`src/rtl/temperature_pkg.sv`:
```
// temperature_pkg: shared FSM states, default thresholds and width helper for the temperature averaging blocks
package temperature_pkg;
  typedef enum logic [1:0] {IDLE, ACCUM, DIVIDE, FINISH} temp_state_e;
  localparam int TEMP_T_LOW = 19;
  localparam int TEMP_T_HIGH = 26;
  function automatic int clog2(input int v);
    int r;
    r = 0;
    while ((1 << r) < v) r++;
    return r;
  endfunction
endpackage

```
`src/rtl/temp_seq_divider.sv`:
```
// temp_seq_divider: bit-serial restoring divider, one quotient bit per cycle MSB first, fixed SUM_W-cycle latency
module temp_seq_divider
  import temperature_pkg::*;
#(
  parameter int SUM_W = 11,
  parameter int CNT_W = 3
) (
  input  logic             clk,
  input  logic             rst_n,
  input  logic             start,
  input  logic [SUM_W-1:0] dividend,
  input  logic [CNT_W-1:0] divisor,
  output logic             done,
  output logic [SUM_W-1:0] quotient,
  output logic [CNT_W-1:0] remainder
);
  localparam int IW = clog2(SUM_W + 1);
  logic [IW-1:0] iter;
  logic [CNT_W-1:0] dvs;
  logic [CNT_W:0] trial;
  logic fit;
  // quotient doubles as the dividend shift register; quotient bits enter at the LSB
  assign trial = {remainder, quotient[SUM_W-1]};
  assign fit = trial >= {1'b0, dvs};
  assign done = iter == IW'(1);
  always_ff @(posedge clk or negedge rst_n)
    if (!rst_n) begin
      iter      <= '0;
      dvs       <= '0;
      quotient  <= '0;
      remainder <= '0;
    end else if (start) begin
      iter      <= IW'(SUM_W);
      dvs       <= divisor;
      quotient  <= dividend;
      remainder <= '0;
    end else if (iter != '0) begin
      iter      <= iter - IW'(1);
      remainder <= fit ? CNT_W'(trial - {1'b0, dvs}) : trial[CNT_W-1:0];
      quotient  <= {quotient[SUM_W-2:0], fit};
    end
endmodule

```
`src/rtl/temperature_avg_seq.sv`:
```
// temperature_avg_seq: snapshot N readings, accumulate enabled ones, divide serially and drive LED bar/alert.
// Define TEMP_HYST_EN for an alert with hysteresis (HYST parameter); otherwise the alert is memoryless.
module temperature_avg_seq
  import temperature_pkg::*;
#(
  parameter int N_SENSORS = 5,
  parameter int DATA_W    = 8,
  parameter int LED_W     = 8,
  parameter int LED_SHIFT = 2,
  parameter int T_LOW     = TEMP_T_LOW,
  parameter int T_HIGH    = TEMP_T_HIGH
`ifdef TEMP_HYST_EN
  , parameter int HYST    = 1
`endif
) (
  input  logic                        clk_i,
  input  logic                        rst_ni,
  input  logic                        start_i,
  input  logic [N_SENSORS*DATA_W-1:0] sensors_data_i,
  input  logic [N_SENSORS-1:0]        sensors_en_i,
  output logic                        busy_o,
  output logic                        valid_o,
  output logic [DATA_W-1:0]           avg_o,
  output logic [LED_W-1:0]            led_output_o,
  output logic                        alert_o,
  output logic                        no_sensor_o
);
  localparam int CNT_W = clog2(N_SENSORS + 1);
  localparam int SUM_W = DATA_W + CNT_W;
  temp_state_e state, state_nxt;
  logic [DATA_W-1:0] data_q [N_SENSORS];
  logic [N_SENSORS-1:0] en_q;
  logic [SUM_W-1:0] sum_q, sum_nxt, quo;
  logic [CNT_W-1:0] cnt_q, cnt_nxt, idx, rem;
  logic last, div_start, div_done, rnd, out_rng, alert_nxt;
  logic [SUM_W:0] avg_full;
  logic [DATA_W-1:0] avg_nxt;
  logic [LED_W-1:0] led_nxt;
  assign busy_o    = state != IDLE;
  assign last      = idx == CNT_W'(N_SENSORS - 1);
  assign sum_nxt   = sum_q + (en_q[idx] ? SUM_W'(data_q[idx]) : '0);
  assign cnt_nxt   = cnt_q + CNT_W'(en_q[idx]);
  assign div_start = state == ACCUM && last && cnt_nxt != '0;
  temp_seq_divider #(.SUM_W(SUM_W), .CNT_W(CNT_W)) u_div (
    .clk      (clk_i),
    .rst_n    (rst_ni),
    .start    (div_start),
    .dividend (sum_nxt),
    .divisor  (cnt_nxt),
    .done     (div_done),
    .quotient (quo),
    .remainder(rem)
  );
  // round half up: bump the quotient when the remainder is at least half the divisor
  assign rnd      = {rem, 1'b0} >= {1'b0, cnt_q};
  assign avg_full = {1'b0, quo} + (SUM_W + 1)'(rnd);
  assign avg_nxt  = cnt_q == '0 ? '0 : |avg_full[SUM_W:DATA_W] ? '1 : avg_full[DATA_W-1:0];
  for (genvar g = 0; g < LED_W; g++) begin : g_led
    assign led_nxt[g] = (32'(avg_nxt) >> LED_SHIFT) > 32'(g);
  end
  assign out_rng = int'(avg_nxt) < T_LOW || int'(avg_nxt) > T_HIGH || cnt_q == '0;
`ifdef TEMP_HYST_EN
  logic in_band;
  assign in_band   = int'(avg_nxt) >= T_LOW + HYST && int'(avg_nxt) <= T_HIGH - HYST;
  assign alert_nxt = out_rng | (alert_o & ~in_band);
`else
  assign alert_nxt = out_rng;
`endif
  always_ff @(posedge clk_i or negedge rst_ni)
    if (!rst_ni) state <= IDLE;
    else state <= state_nxt;
  always_comb begin
    state_nxt = state;
    case (state)
      IDLE:    state_nxt = start_i ? ACCUM : IDLE;
      ACCUM:   state_nxt = !last ? ACCUM : cnt_nxt != '0 ? DIVIDE : FINISH;
      DIVIDE:  state_nxt = div_done ? FINISH : DIVIDE;
      default: state_nxt = IDLE;
    endcase
  end
  always_ff @(posedge clk_i or negedge rst_ni)
    if (!rst_ni) begin
      for (int k = 0; k < N_SENSORS; k++) data_q[k] <= '0;
      en_q         <= '0;
      sum_q        <= '0;
      cnt_q        <= '0;
      idx          <= '0;
      valid_o      <= 1'b0;
      avg_o        <= '0;
      led_output_o <= '0;
      alert_o      <= 1'b0;
      no_sensor_o  <= 1'b0;
    end else begin
      valid_o <= state == FINISH;
      if (state == IDLE && start_i) begin
        for (int k = 0; k < N_SENSORS; k++) data_q[k] <= sensors_data_i[k*DATA_W +: DATA_W];
        en_q  <= sensors_en_i;
        sum_q <= '0;
        cnt_q <= '0;
        idx   <= '0;
      end
      if (state == ACCUM) begin
        sum_q <= sum_nxt;
        cnt_q <= cnt_nxt;
        idx   <= idx + CNT_W'(1);
      end
      if (state == FINISH) begin
        avg_o        <= avg_nxt;
        led_output_o <= led_nxt;
        alert_o      <= alert_nxt;
        no_sensor_o  <= cnt_q == '0;
      end
    end
endmodule

```
`config.mk`:
```
export PLATFORM = ihp-sg13g2
export DESIGN_NAME = temperature_avg_seq
export DESIGN_NICKNAME = d
export VERILOG_FILES = /design/src/rtl/temperature_pkg.sv /design/src/rtl/temp_seq_divider.sv /design/src/rtl/temperature_avg_seq.sv
export SDC_FILE = /design/constraint.sdc
export NUM_CORES = 1
export LEC_CHECK = 0
export BUFFER_PORTS_ARGS = -buffer_cell sg13g2_buf_1
export CELL_PAD_IN_SITES_DETAIL_PLACEMENT = 1
export CELL_PAD_IN_SITES_GLOBAL_PLACEMENT = 1
export CORE_UTILIZATION = 47
export DETAILED_ROUTE_END_ITERATION = 7
export PLACE_DENSITY_LB_ADDON = 0.2
export SLEW_MARGIN = 10
export SYNTH_ARGS = -nofsm -noshare
export SYNTH_HDL_FRONTEND = slang
export SYNTH_SLANG_ARGS = --single-unit
```
`constraint.sdc`:
```
create_clock -name clk_i -period 2.6 [get_ports clk_i]
set_input_delay 0.13 -clock clk_i [delete_from_list [all_inputs] [get_ports clk_i]]
set_output_delay 0.13 -clock clk_i [all_outputs]
set_load 0.03 [all_outputs]
```
* Word-level counts from Yosys, hierarchy flattened
Cells that the tools add are included.
Widths: inputs -> output; s select.
** Cells by class
- Bitwise logic cells :: 1
- Multiplexer cells :: 25
- Magnitude comparators :: 14
- Reductions and logical operators :: 13
- Equal/unequal tests :: 5
- Add/sub/neg operators :: 6
** Operators with widths (count)
- $mux 11 :: 4
- $mux 8 :: 5
- $bmux 8 s3 :: 1
- $gt 6x3->1 const B :: 4
- $mux 3 :: 6
- $add 11x1->12 :: 1
- $gt 6x1->1 const B :: 2
- $gt 6x2->1 const B :: 2
- $add 11x8->11 :: 1
- $ge 4x3->1 :: 2
- $gt 8x5->1 const B :: 1
- $lt 8x5->1 const B :: 1
- $mux 4 :: 2
- $pmux 2 s3 :: 1
- $reduce_bool 2->1 :: 3
- $eq 2x2->1 const B :: 2
- $eq 4x1->1 const B :: 1
- $ge 4x4->1 const B :: 1
- $lt 3x4->1 const B :: 1
- $mux 1 :: 4
- $not 3->4 :: 1
- $reduce_bool 4->1 :: 1
- $reduce_or 4->1 :: 1
- $sub 4x1->4 const B :: 1
- other kinds (12) :: 15
** Storage, ports and cells
- Input bits :: 48
- Output and inout bits :: 20
- Register bits :: 104
- Logic and storage cells :: 83

* Longest topological paths before layout
Gate-level depths: netlist of the first run.
- Word-level depth :: 8
- Mapped depth :: 14
- Depth with buffers taken out :: 10

* Modules after synthesis
A second synthesis of the first run with hierarchy kept.
** Unflattened totals
- Cell total of the unflattened synthesis :: 604
- Area, all modules :: 10419.6 um^2
** Modules (own cells, without submodules)
- temperature_avg_seq :: sequential area each 4066.1 um^2, times used 1, area each 8362.2 um^2, cells each 470
- temp_seq_divider :: sequential area each 1028.8 um^2, times used 1, area each 2057.5 um^2, cells each 134

* Worst setup path before layout of the first run
OpenSTA, ideal clock, no wires.
- Kind :: flip-flop to flip-flop
- Start :: register idx[0]
- End :: register u_div.quotient[10]
- Period minus slack after synthesis :: 1.761 ns
- Stages on the path, launching flop included :: 13
- Setup time :: 0.117 ns
- Path slack :: 0.839 ns
- Data arrival time :: 1.644 ns
- Required time :: 2.483 ns
- Path through :: dfrbpq_1 > buf_16 > mux2_2 > a22oi_1 > and2_1 > buf_8 > nor2b_2 > and2_1 > a221oi_1 > and2_1 > nand3_1 > mux2_1 > and2_1
** On the way
- Word-level cells in the longest chain between the ends :: 7
** Ends and longest elaborated chain
- from (decl) :: line temperature_avg_seq.sv:34 : logic [CNT_W-1:0] cnt_q, cnt_nxt, idx, rem;
- from (signal assigned) :: line temperature_avg_seq.sv:105 : idx <= idx + CNT_W'(1);
- $not 3->4 (implied by the code) :: line temperature_avg_seq.sv:41 : assign sum_nxt = sum_q + (en_q[idx] ? SUM_W'(data_q[idx]) : '0);
- $bmux 8 s3 :: line temperature_avg_seq.sv:41
- $mux 8 (implied by the code) (2 in series) :: line temperature_avg_seq.sv:41
- $mux 8 :: line temperature_avg_seq.sv:41
- $add 11x8->11 :: line temperature_avg_seq.sv:41
- $mux 11 :: line temp_seq_divider.sv:32 : end else if (start) begin
- to (signal assigned) :: line temp_seq_divider.sv:35 : quotient <= dividend;
- to (signal assigned) :: line temp_seq_divider.sv:40 : quotient <= {quotient[SUM_W-2:0], fit};
- to (decl) :: line temp_seq_divider.sv:14 : output logic [SUM_W-1:0] quotient,
Parallel ways exist; a longest one is shown, timed or not. The select of a mux whose other input is x is not followed.
A chain may end at the register's enable or synchronous reset.

* Worst setup path in the final report of the first run
Same ends and word-level chain as after synthesis.

==> results of run 1 <==
-- final timing paths --
check | start | slack, ps | cells after the start | endpoint
max | idx[0] | 420 | 11 | u_div.quotient[10]
min | sensors_data_i[38] | 20 | 2 | data_q[6]
max reg2reg | idx[0] | 420 | 11 | u_div.quotient[10]
min reg2reg | led_output_o[3] | 280 | 2 | led_output_o[3]
max in group asynchronous | rst_ni | 1690 | 4 | data_q[11]
min in group asynchronous | rst_ni | 110 | 1 | data_q[33]
-- logic make-up after synthesis --
| logic type | Yosys count | synth area share |
|---|---|---|
| and+or+nand+nor | 187 | 0.1612 |
| AOI/OAI and AO/OA | 118 | 0.1122 |
| DFF | 104 | 0.4940 |
| muxes | 72 | 0.1348 |
| buffers and inverters | 64 | 0.05841 |
| xor gates and xnor gates | 28 | 0.03941 |
-- power groups by stage --
stage,clock network [mW],logic [mW],registers [mW]
2_1_floorplan,0,2.32,3.56
3_3_place_gp,0,2.75,3.63
3_5_place_dp,0,2.85,3.65
4_1_cts,1.42,2.88,3.63
5_1_grt,1.47,3.19,3.70
6_report,1.39,2.86,3.61
-- through the flow --
step,util,cell area (um2),power (mW)
2_1_floorplan,-,10310,5.881
3_3_place_gp,0.5029,10680,6.380
3_5_place_dp,0.5029,10680,6.500
4_1_cts,0.5402,11470,7.934
5_1_grt,0.5449,11570,8.356
6_report,0.5449,11570,7.873
-- cells in the mapped netlist --
cell type  number  area (um2)
dfrbpq_1      104        5095
mux2_1         66        1198
o21ai_1        62       562.5
nand2_1        46       333.8
buf_1          34       246.8
nand3_1        34       308.4
a21oi_1        32       290.3
nor2_1         29       210.5
xnor2_1        21       304.8
inv_1          18       97.98
nor2b_1        14       127.0
nand2b_1       12       108.9
nor3_1         11       99.79
a21o_1         10       127.0
and2_1         10       90.72
a22oi_1         7       75.94
xor2_1          7       101.6
nand3b_1        6       76.20
buf_2           5       45.36
mux4_1          4       152.4
nor4_1          4       43.55
a21oi_2         3       43.55
a221oi_1        3       43.55
and3_1          3       38.10
buf_16          3       136.1
nand4_1         3       32.66
and4_1          2       29.03
buf_4           2       29.03
buf_8           2       47.17
mux2_2          2       39.92
nand2_2         2       21.77
nor2_2          2       21.77
nor2b_2         2       25.40
or2_1           2       18.14
or3_1           2       25.40
or4_1           2       29.03
a21o_2          1       14.52
nor4_2          1       21.77
-- area by class of cell --
| cell class | instances | area (um2) |
|---|---|---|
| fill | 1377 | 9665 |
| sequential | 104 | 5095 |
| multi-input combinational | 405 | 4616 |
| timing repair buffer | 126 | 968.9 |
| clock buffer | 17 | 749.3 |
| inverter | 18 | 97.98 |
| clock inverter | 8 | 43.55 |
-- flip-flops by register name, summed over array words and instances, names as in the netlist, 4 cells and up --
| register | flops |
|---|---|
| led_output_o | 8 |
| en_q | 5 |
| u_div.iter | 4 |
| sum_q | 11 |
| avg_o | 8 |
| data_q | 40 |
| u_div.quotient | 11 |
-- layer usage --
metal   GRT usage  part of all wire  up-vias
Metal4  0.0006679             0.027        0
Metal2     0.2099              0.55     2048
Metal3     0.1141              0.42       70
Metal1          -                 -     2282
Metal5          0                 0        -
-- worst max-delay path, stage by stage (launching register included) --
cell	delay [ps]
dfrbpq_1	240
buf_1	250
mux2_1	220
a22oi_1	150
a22oi_1	170
a221oi_1	200
nor4_2	90
a21o_2	170
nand3_1	60
nand3_1	240
mux2_1	190
and2_1	80
==> impl_metrics.ini, run 1 <==
[final_layout]
final_cell_mix = 120 x buf_1, 104 x dfrbpq_1, 66 x mux2_1
finish.net_count = 720
fin_cells = 678
final_common_cell = buf_1
antennaDiodeCount = 0
area_growth_pct = 12.19
drive_gt1_frac = 0.04425

[floorplan]
n_tap_cell = 0
initial_utilization = 0.4856
rows = 38
fp.dieH_um = 183.1
dieArea_um2 = 33540
fp.dieW_um = 183.1
core_area_um2 = 21240
io_pins = 68

[placement]
pre_cts_ws_ps = 425.6
dp_hpwl_mm = 15.02
gp_congestion = 0.5101
portBuffers = 67
dpl.cell_count = 647

[clocking]
cts-root-buf = buf_8
cts_num_sinks = 104
cts_tree = built
cts.clk_slew.worst_paths_ps = 30
htreeDepth = 4
cts_setup_buffers = 0
clockBufferDepth = 2
ctsResizeCount = 0
clk_latency_ps = 290
holdBufCountCts = 0
cts_buffers = 17

[pwr]
power_switching_mw = 2.438
comb_power_share = 0.364
sw_frac_of_total = 0.3097
leakage_nw = 612.3
seqPwrFrac = 0.459
power_density_nw_per_um2 = 680.5
irDropWorstVdd_mv = 10.71
pwr-share-clk = 0.177
p_int_mw = 5.434

[sta]
min_period_ps = 2180
clock.fmax_mhz = 458.7
fin_tns_setup_ps = 0
rsz0062_at_grt = false
finalSetupViolations = 0
drv_fanout = 1
setup_slack_ps = 419.9
hold_viol = 0
fin_skew_ps = 3.232
tightest_slew_ps = 366.2
period_share = 0.8385
final_max_slew_viol_count = 0
hold_slack_ps = 22.39
slew_headroom = 0.8539

[logic_synthesis]
ys_seq_area_frac = 0.4940
synth_area_per_cell_um2 = 18.00
yosysUniqueCellTypes = 38
synth_seq_cells = 104
syn_inst = 573
synth_warnings = 1
synth_area_um2 = 10310
syn_nets = 621

[grt]
grt_pass1_vias = 4710
grt_remaining_overflow = 0
antenna_found_initial = 0
grt_pass1_wl_mm = 30.97
grt_max_degree = 17
grt_usage = 0.07848

[worst_setup_path]
required_ps = 2780
critPathKind = flip-flop to flip-flop
crit_fanout = 8
critPathLaunchType = flip-flop
end_kind = flip-flop
worst-endpoint-arrival_ps = 2360

[run_status]
status = complete, but fails checks
violations = max-fanout violations

[drt]
drtIter0Drc = 145
dr.pass1.iters = 4
wl_metal2_mm = 10.46
wirelength_mm = 19.08
route.detailed.wl_per_inst_um = 28.14
wl_metal3_mm = 8.106
ant_nets = 0
vias_per_cell = 6.490
drc = 0
wl_metal4_um = 513
num_vias = 4400

[hold_path]
min_path_type = primary input to flip-flop

[flow_run]
cap_violations = 0
Power figures use the tool's default switching activity.
==> run 2, diff against run 1 <==
- clock period: 2.6 -> 2.24 ns (I/O delays scaled with it)
==> run 2 against run 1 <==
- non-clock buffer count grew 37
- critical path type unchanged
- clock power grew 18%
- clock-buffer cell count is the same
- critical path depth grew 1
- clock skew grew 1.4 ps
- global-route usage grew 1.3 points
- wire length grew 17%
- first-iteration DRC count grew 110%
- core utilization grew 2.8 points
- cell area grew 5.2%
- critical endpoint is now u_div.quotient[8]
- fmax grew 4.8%
- the flow still finishes with violations (max-fanout violations)
- flip-flop and latch count is the same
==> impl_metrics.ini, run 2 (synthesis gave the netlist of run 1 again) <==
[final_layout]
fill_cells = 1324
final_common_cell = buf_1
drive_gt1_frac = 0.05455
final_cell_mix = 115 x buf_1, 104 x dfrbpq_1, 66 x mux2_1
finish.net_count = 757
top_regs = data_q: 40 flops, sum_q: 11 flops, u_div.quotient: 11 flops
top_register = data_q
seq_area_um2 = 5095
final_util = 0.5733
antennaDiodeCount = 0
multiInputGateArea_um2 = 4616
area_growth_pct = 18.05
largest_reg_flops = 40

[worst_setup_path]
r2r_slack_ps = 160
critPathKind = flip-flop to flip-flop
worstSetupStartpoint = idx[0]
critPathTopFamily = compound AO/OA/AOI/OAI gates
path_buf_inv = 2
slowest_delay_ps = 280
worst-endpoint-arrival_ps = 2250
critical_path_depth = 12
crit_fanout = 8
r2r_cells = 12
crit_path_end = u_div.quotient[8]
required_ps = 2410
timing.rr.start = idx[0]
crit_chain = buf_8 -> mux2_1 -> a22oi_1 -> a22oi_1 -> a221oi_1 -> nor4_2 -> a21o_2 -> nand3b_1 -> a221oi_1 -> buf_2 -> xnor2_1 -> o21ai_1
end_kind = flip-flop
r2r-end = u_div.quotient[8]
crit_slowest_cell = dfrbpq_1
critPathLaunchType = flip-flop

[sta]
period_share = 0.9290
min_period_ps = 2081
tightest_slew_ps = 430.8
finalSetupViolations = 0
drv_fanout = 1
final_max_slew_viol_count = 0
fin_skew_ps = 4.662
fin_tns_setup_ps = 0
slew_headroom = 0.8282
rsz0062_at_grt = false
clock.fmax_mhz = 480.6
hold_viol = 0
hold_slack_ps = 23.71

[pwr]
leakage_nw = 586.6
power_switching_mw = 2.941
p_int_mw = 6.368
power_density_nw_per_um2 = 764.7
seqPwrFrac = 0.454
finalPower_mw = 9.310
sw_frac_of_total = 0.3159
pwr-share-clk = 0.176
irDropWorstVdd_mv = 12.41
comb_power_share = 0.369

[drt]
dr.pass1.iters = 4
vias_per_cell = 6.692
wirelength_mm = 22.27
drtIter0Drc = 298
route.detailed.wl_per_inst_um = 31.15
drc = 0
num_vias = 4785
ant_nets = 0

[grt]
grt_max_degree = 17
antenna_found_initial = 0
grt_pass1_vias = 4930
grt_pass1_wl_mm = 35.21
grt_remaining_overflow = 0
grt_usage = 0.09175

[clocking]
clk_latency_ps = 300
cts_buffers = 17
clockBufferDepth = 2
cts.clk_slew.worst_paths_ps = 30
cts_num_sinks = 104
htreeDepth = 4
cts-root-buf = buf_8
cts_tree = built

[floorplan]
core_area_um2 = 21240
io_pins = 68
fp.dieW_um = 183.1
n_tap_cell = 0
dieArea_um2 = 33540
fp.dieH_um = 183.1
initial_utilization = 0.4856
rows = 38

[hold_path]
min_path_type = primary input to flip-flop

[placement]
portBuffers = 67
gp_congestion = 0.5140
dp_hpwl_mm = 15.28

[flow_run]
cap_violations = 0

[run_status]
status = complete, but fails checks
violations = max-fanout violations
-- run 2: cell types whose count changed in the layout (fill, tap and decap cells not counted), sizes merged --
| cell | delta |
|---|---|
| buf | +4 |
| dlygate4sd3 | +33 |
-- run 2: metrics by stage --
stage,instances,setup slack (ps),area (um2)
floorplan,573,478.9,10310
global placement,647,247.1,10700
detailed placement,647,144.0,10700
CTS,710,132.1,12120
global route,715,18.97,12170
finish,715,159.1,12170
-- run 2: power by group through the flow --
stage          clock, mW  sequential, mW  combinational [mW]
3_5_place_dp           0            4.23                3.34
6_report            1.64            4.23                3.44
3_3_place_gp           0            4.20                3.22
2_1_floorplan          0            4.13                2.69
4_1_cts             1.65            4.21                3.41
5_1_grt             1.73            4.32                3.80
-- run 2: how the worst min path moves through the flow --
stage | start | endpoint | slack, ps | depth (start not counted)
after floorplan | rst_ni | alert_o | 210 | 0
after global placement | no_sensor_o | no_sensor_o | 270 | 2
after detailed placement | avg_o[0] | avg_o[0] | 280 | 2
after CTS | sensors_data_i[31] | data_q[15] | 1 | 2
after global routing | sensors_en_i[4] | en_q[4] | 3 | 2
final | sensors_en_i[4] | en_q[4] | 20 | 2
-- run 2: metal layers --
| layer | vias to the layer above | GRT usage | wire (um) |
|---|---|---|---|
| Metal5 | - | 0 | 0 |
| Metal4 | 0 | 0 | 611 |
| Metal3 | 120 | 0.1226 | 8759 |
| Metal2 | 2314 | 0.2601 | 12900 |
| Metal1 | 2351 | - | - |
-- run 2: timing repair --
action                                 4_1_cts  5_1_grt
hold buffers                                38        1
resized for setup                            0        1
endpoints found under the hold margin       38        1
setup buffers                                0        4
setup endpoints to repair                    0        6
-- run 2: area by class of cell --
cell class / count / area share
Multi-Input combinational cell: 405 / 0.3791
Clock inverter: 8 / 0.003577
Sequential cell: 104 / 0.4185
Inverter: 18 / 0.008048
Clock buffer: 17 / 0.06155
Timing Repair Buffer: 163 / 0.1292
-- run 2: worst reg2reg max path: stages, from the launching register on --
cell and delay, ps:
dfrbpq_1 280, buf_8 150, mux2_1 120, a22oi_1 120, a22oi_1 220, a221oi_1 140
nor4_2 220, a21o_2 160, nand3b_1 100, a221oi_1 170, buf_2 130, xnor2_1 70
o21ai_1 80
==> run 3, diff against run 2 <==
- REMOVE_ABC_BUFFERS: not set -> 1
==> run 3 against run 2 <==
- the run still ends with max-fanout violations unresolved
- clock power barely moved
- critical path depth fell by 1
- core utilization fell by 0.45 points
- critical path type unchanged
- combinational power fell by 2%
- cell count fell by 0.70%
- sequential share of layout area rose by 0.33 points
- clock-buffer cell count did not move
- power fell by 1.4%
- cell area fell by 0.79%
- non-clock buffer count fell by 5
==> impl_metrics.ini, run 3 (synthesis gave the netlist of run 1 again) <==
[final_layout]
final_cell_mix = 117 x buf_1, 104 x dfrbpq_1, 66 x mux2_1
final_common_cell = buf_1
finish.net_count = 752
final_util = 0.5688
drive_gt1_frac = 0.05211
antennaDiodeCount = 0
area_growth_pct = 17.12
top_register = data_q
largest_reg_flops = 40
top_regs = data_q: 40 flops, sum_q: 11 flops, u_div.quotient: 11 flops

[sta]
fin_skew_ps = 9.614
slew_headroom = 0.8636
min_period_ps = 2029
rsz0062_at_grt = false
clock.fmax_mhz = 492.9
period_share = 0.9058
tightest_slew_ps = 342.1
final_max_slew_viol_count = 0
hold_slack_ps = 16.22
hold_viol = 0
drv_fanout = 1
fin_tns_setup_ps = 0
finalSetupViolations = 0

[floorplan]
fp.dieH_um = 183.1
n_tap_cell = 0
initial_utilization = 0.4856
core_area_um2 = 21240
io_pins = 68
dieArea_um2 = 33540
rows = 38
fp.dieW_um = 183.1

[grt]
grt_max_degree = 17
antenna_found_initial = 0
grt_usage = 0.08358
grt_remaining_overflow = 0
grt_pass1_vias = 4805
grt_pass1_wl_mm = 32.64
metal2_usage = 0.2255
use_metal3 = 0.1201
grtUsagemetal4 = 0.0005343
busiest_layer = Metal2

[drt]
wirelength_mm = 20.17
dr.pass1.iters = 4
ant_nets = 0
drtIter0Drc = 228
drc = 0
vias_per_cell = 6.232
num_vias = 4425
route.detailed.wl_per_inst_um = 28.40

[pwr]
power_density_nw_per_um2 = 760.1
leakage_nw = 592.3
irDropWorstVdd_mv = 12.65

[worst_setup_path]
crit_slowest_cell = dfrbpq_1
r2r-end = sum_q[10]
worstSetupStartpoint = idx[0]
worst-endpoint-arrival_ps = 2190
required_ps = 2400
critPathKind = flip-flop to flip-flop
path_buf_inv = 1
end_kind = flip-flop
slowest_delay_ps = 260
timing.rr.start = idx[0]
critPathTopFamily = compound AO/OA/AOI/OAI gates
r2r_cells = 11
crit_chain = buf_2 -> mux2_1 -> a22oi_1 -> a22oi_1 -> a221oi_1 -> nor4_2 -> a21o_2 -> nand3_1 -> nand3_1 -> and3_1 -> o21ai_1
crit_fanout = 7
r2r_slack_ps = 210
critPathLaunchType = flip-flop

[clocking]
clockBufferDepth = 2
cts.clk_slew.worst_paths_ps = 30
cts_tree = built
clk_latency_ps = 300
cts-root-buf = buf_8
htreeDepth = 4
cts_buffers = 17
cts_num_sinks = 104

[placement]
dp_hpwl_mm = 14.87
gp_congestion = 0.5164
portBuffers = 67

[run_status]
status = complete, but fails checks
violations = max-fanout violations

[hold_path]
min_path_type = primary input to flip-flop
min-delay-start = sensors_en_i[0]
whs_endpoint = en_q[0]
min_path_cells = 2

[flow_run]
cap_violations = 0
==> run 3: per-stage QoR <==
step / power (mW) / std cells / worst slack [ps] / cell area, um2
after floorplan: 6.623 / 527 / 17.22 / 9809
after global placement: 7.396 / 648 / 270.5 / 10700
after detailed placement: 7.523 / 648 / 135.8 / 10700
after CTS: 9.234 / 708 / 103.8 / 12060
after global routing: 9.758 / 710 / 8.785 / 12080
final: 9.181 / 710 / 211.0 / 12080
==> run 3: cell type report <==
cell class                      count  area [um2]
Inverter                           18       97.98
Fill cell                        1322        9157
Clock inverter                      8       43.55
Sequential cell                   104        5095
Timing Repair Buffer              158        1475
Clock buffer                       17       749.3
Multi-Input combinational cell    405        4618
==> run 3: power breakdown <==
group / internal [mW] / total, mW / switching, mW
registers: 3.75 / 4.21 / 0.454
clock network: 1.08 / 1.62 / 0.539
logic: 1.51 / 3.36 / 1.85
total: 6.34 / 9.18 / 2.84
==> run 3: worst max path at each step <==
stage          slack [ps]  depth (start not counted)            endpoint
2_1_floorplan          20                         10  u_div.quotient[10]
3_3_place_gp          270                         11   u_div.quotient[8]
3_5_place_dp          140                         11   u_div.quotient[8]
4_1_cts               100                         11   u_div.quotient[8]
5_1_grt                 9                         11           sum_q[10]
6_report              210                         11           sum_q[10]
==> run 3: what timing repair did <==
item,CTS,global route
setup buffers,0,2
hold buffers,35,0
setup endpoints to repair,0,5
gates resized for setup,0,1
hold endpoints to repair,35,0
==> run 3: layer usage <==
layer   vias up  wire (um)
Metal2     2045      11830
Metal5        -          0
Metal4        0        219
Metal1     2343          -
Metal3       37       8117
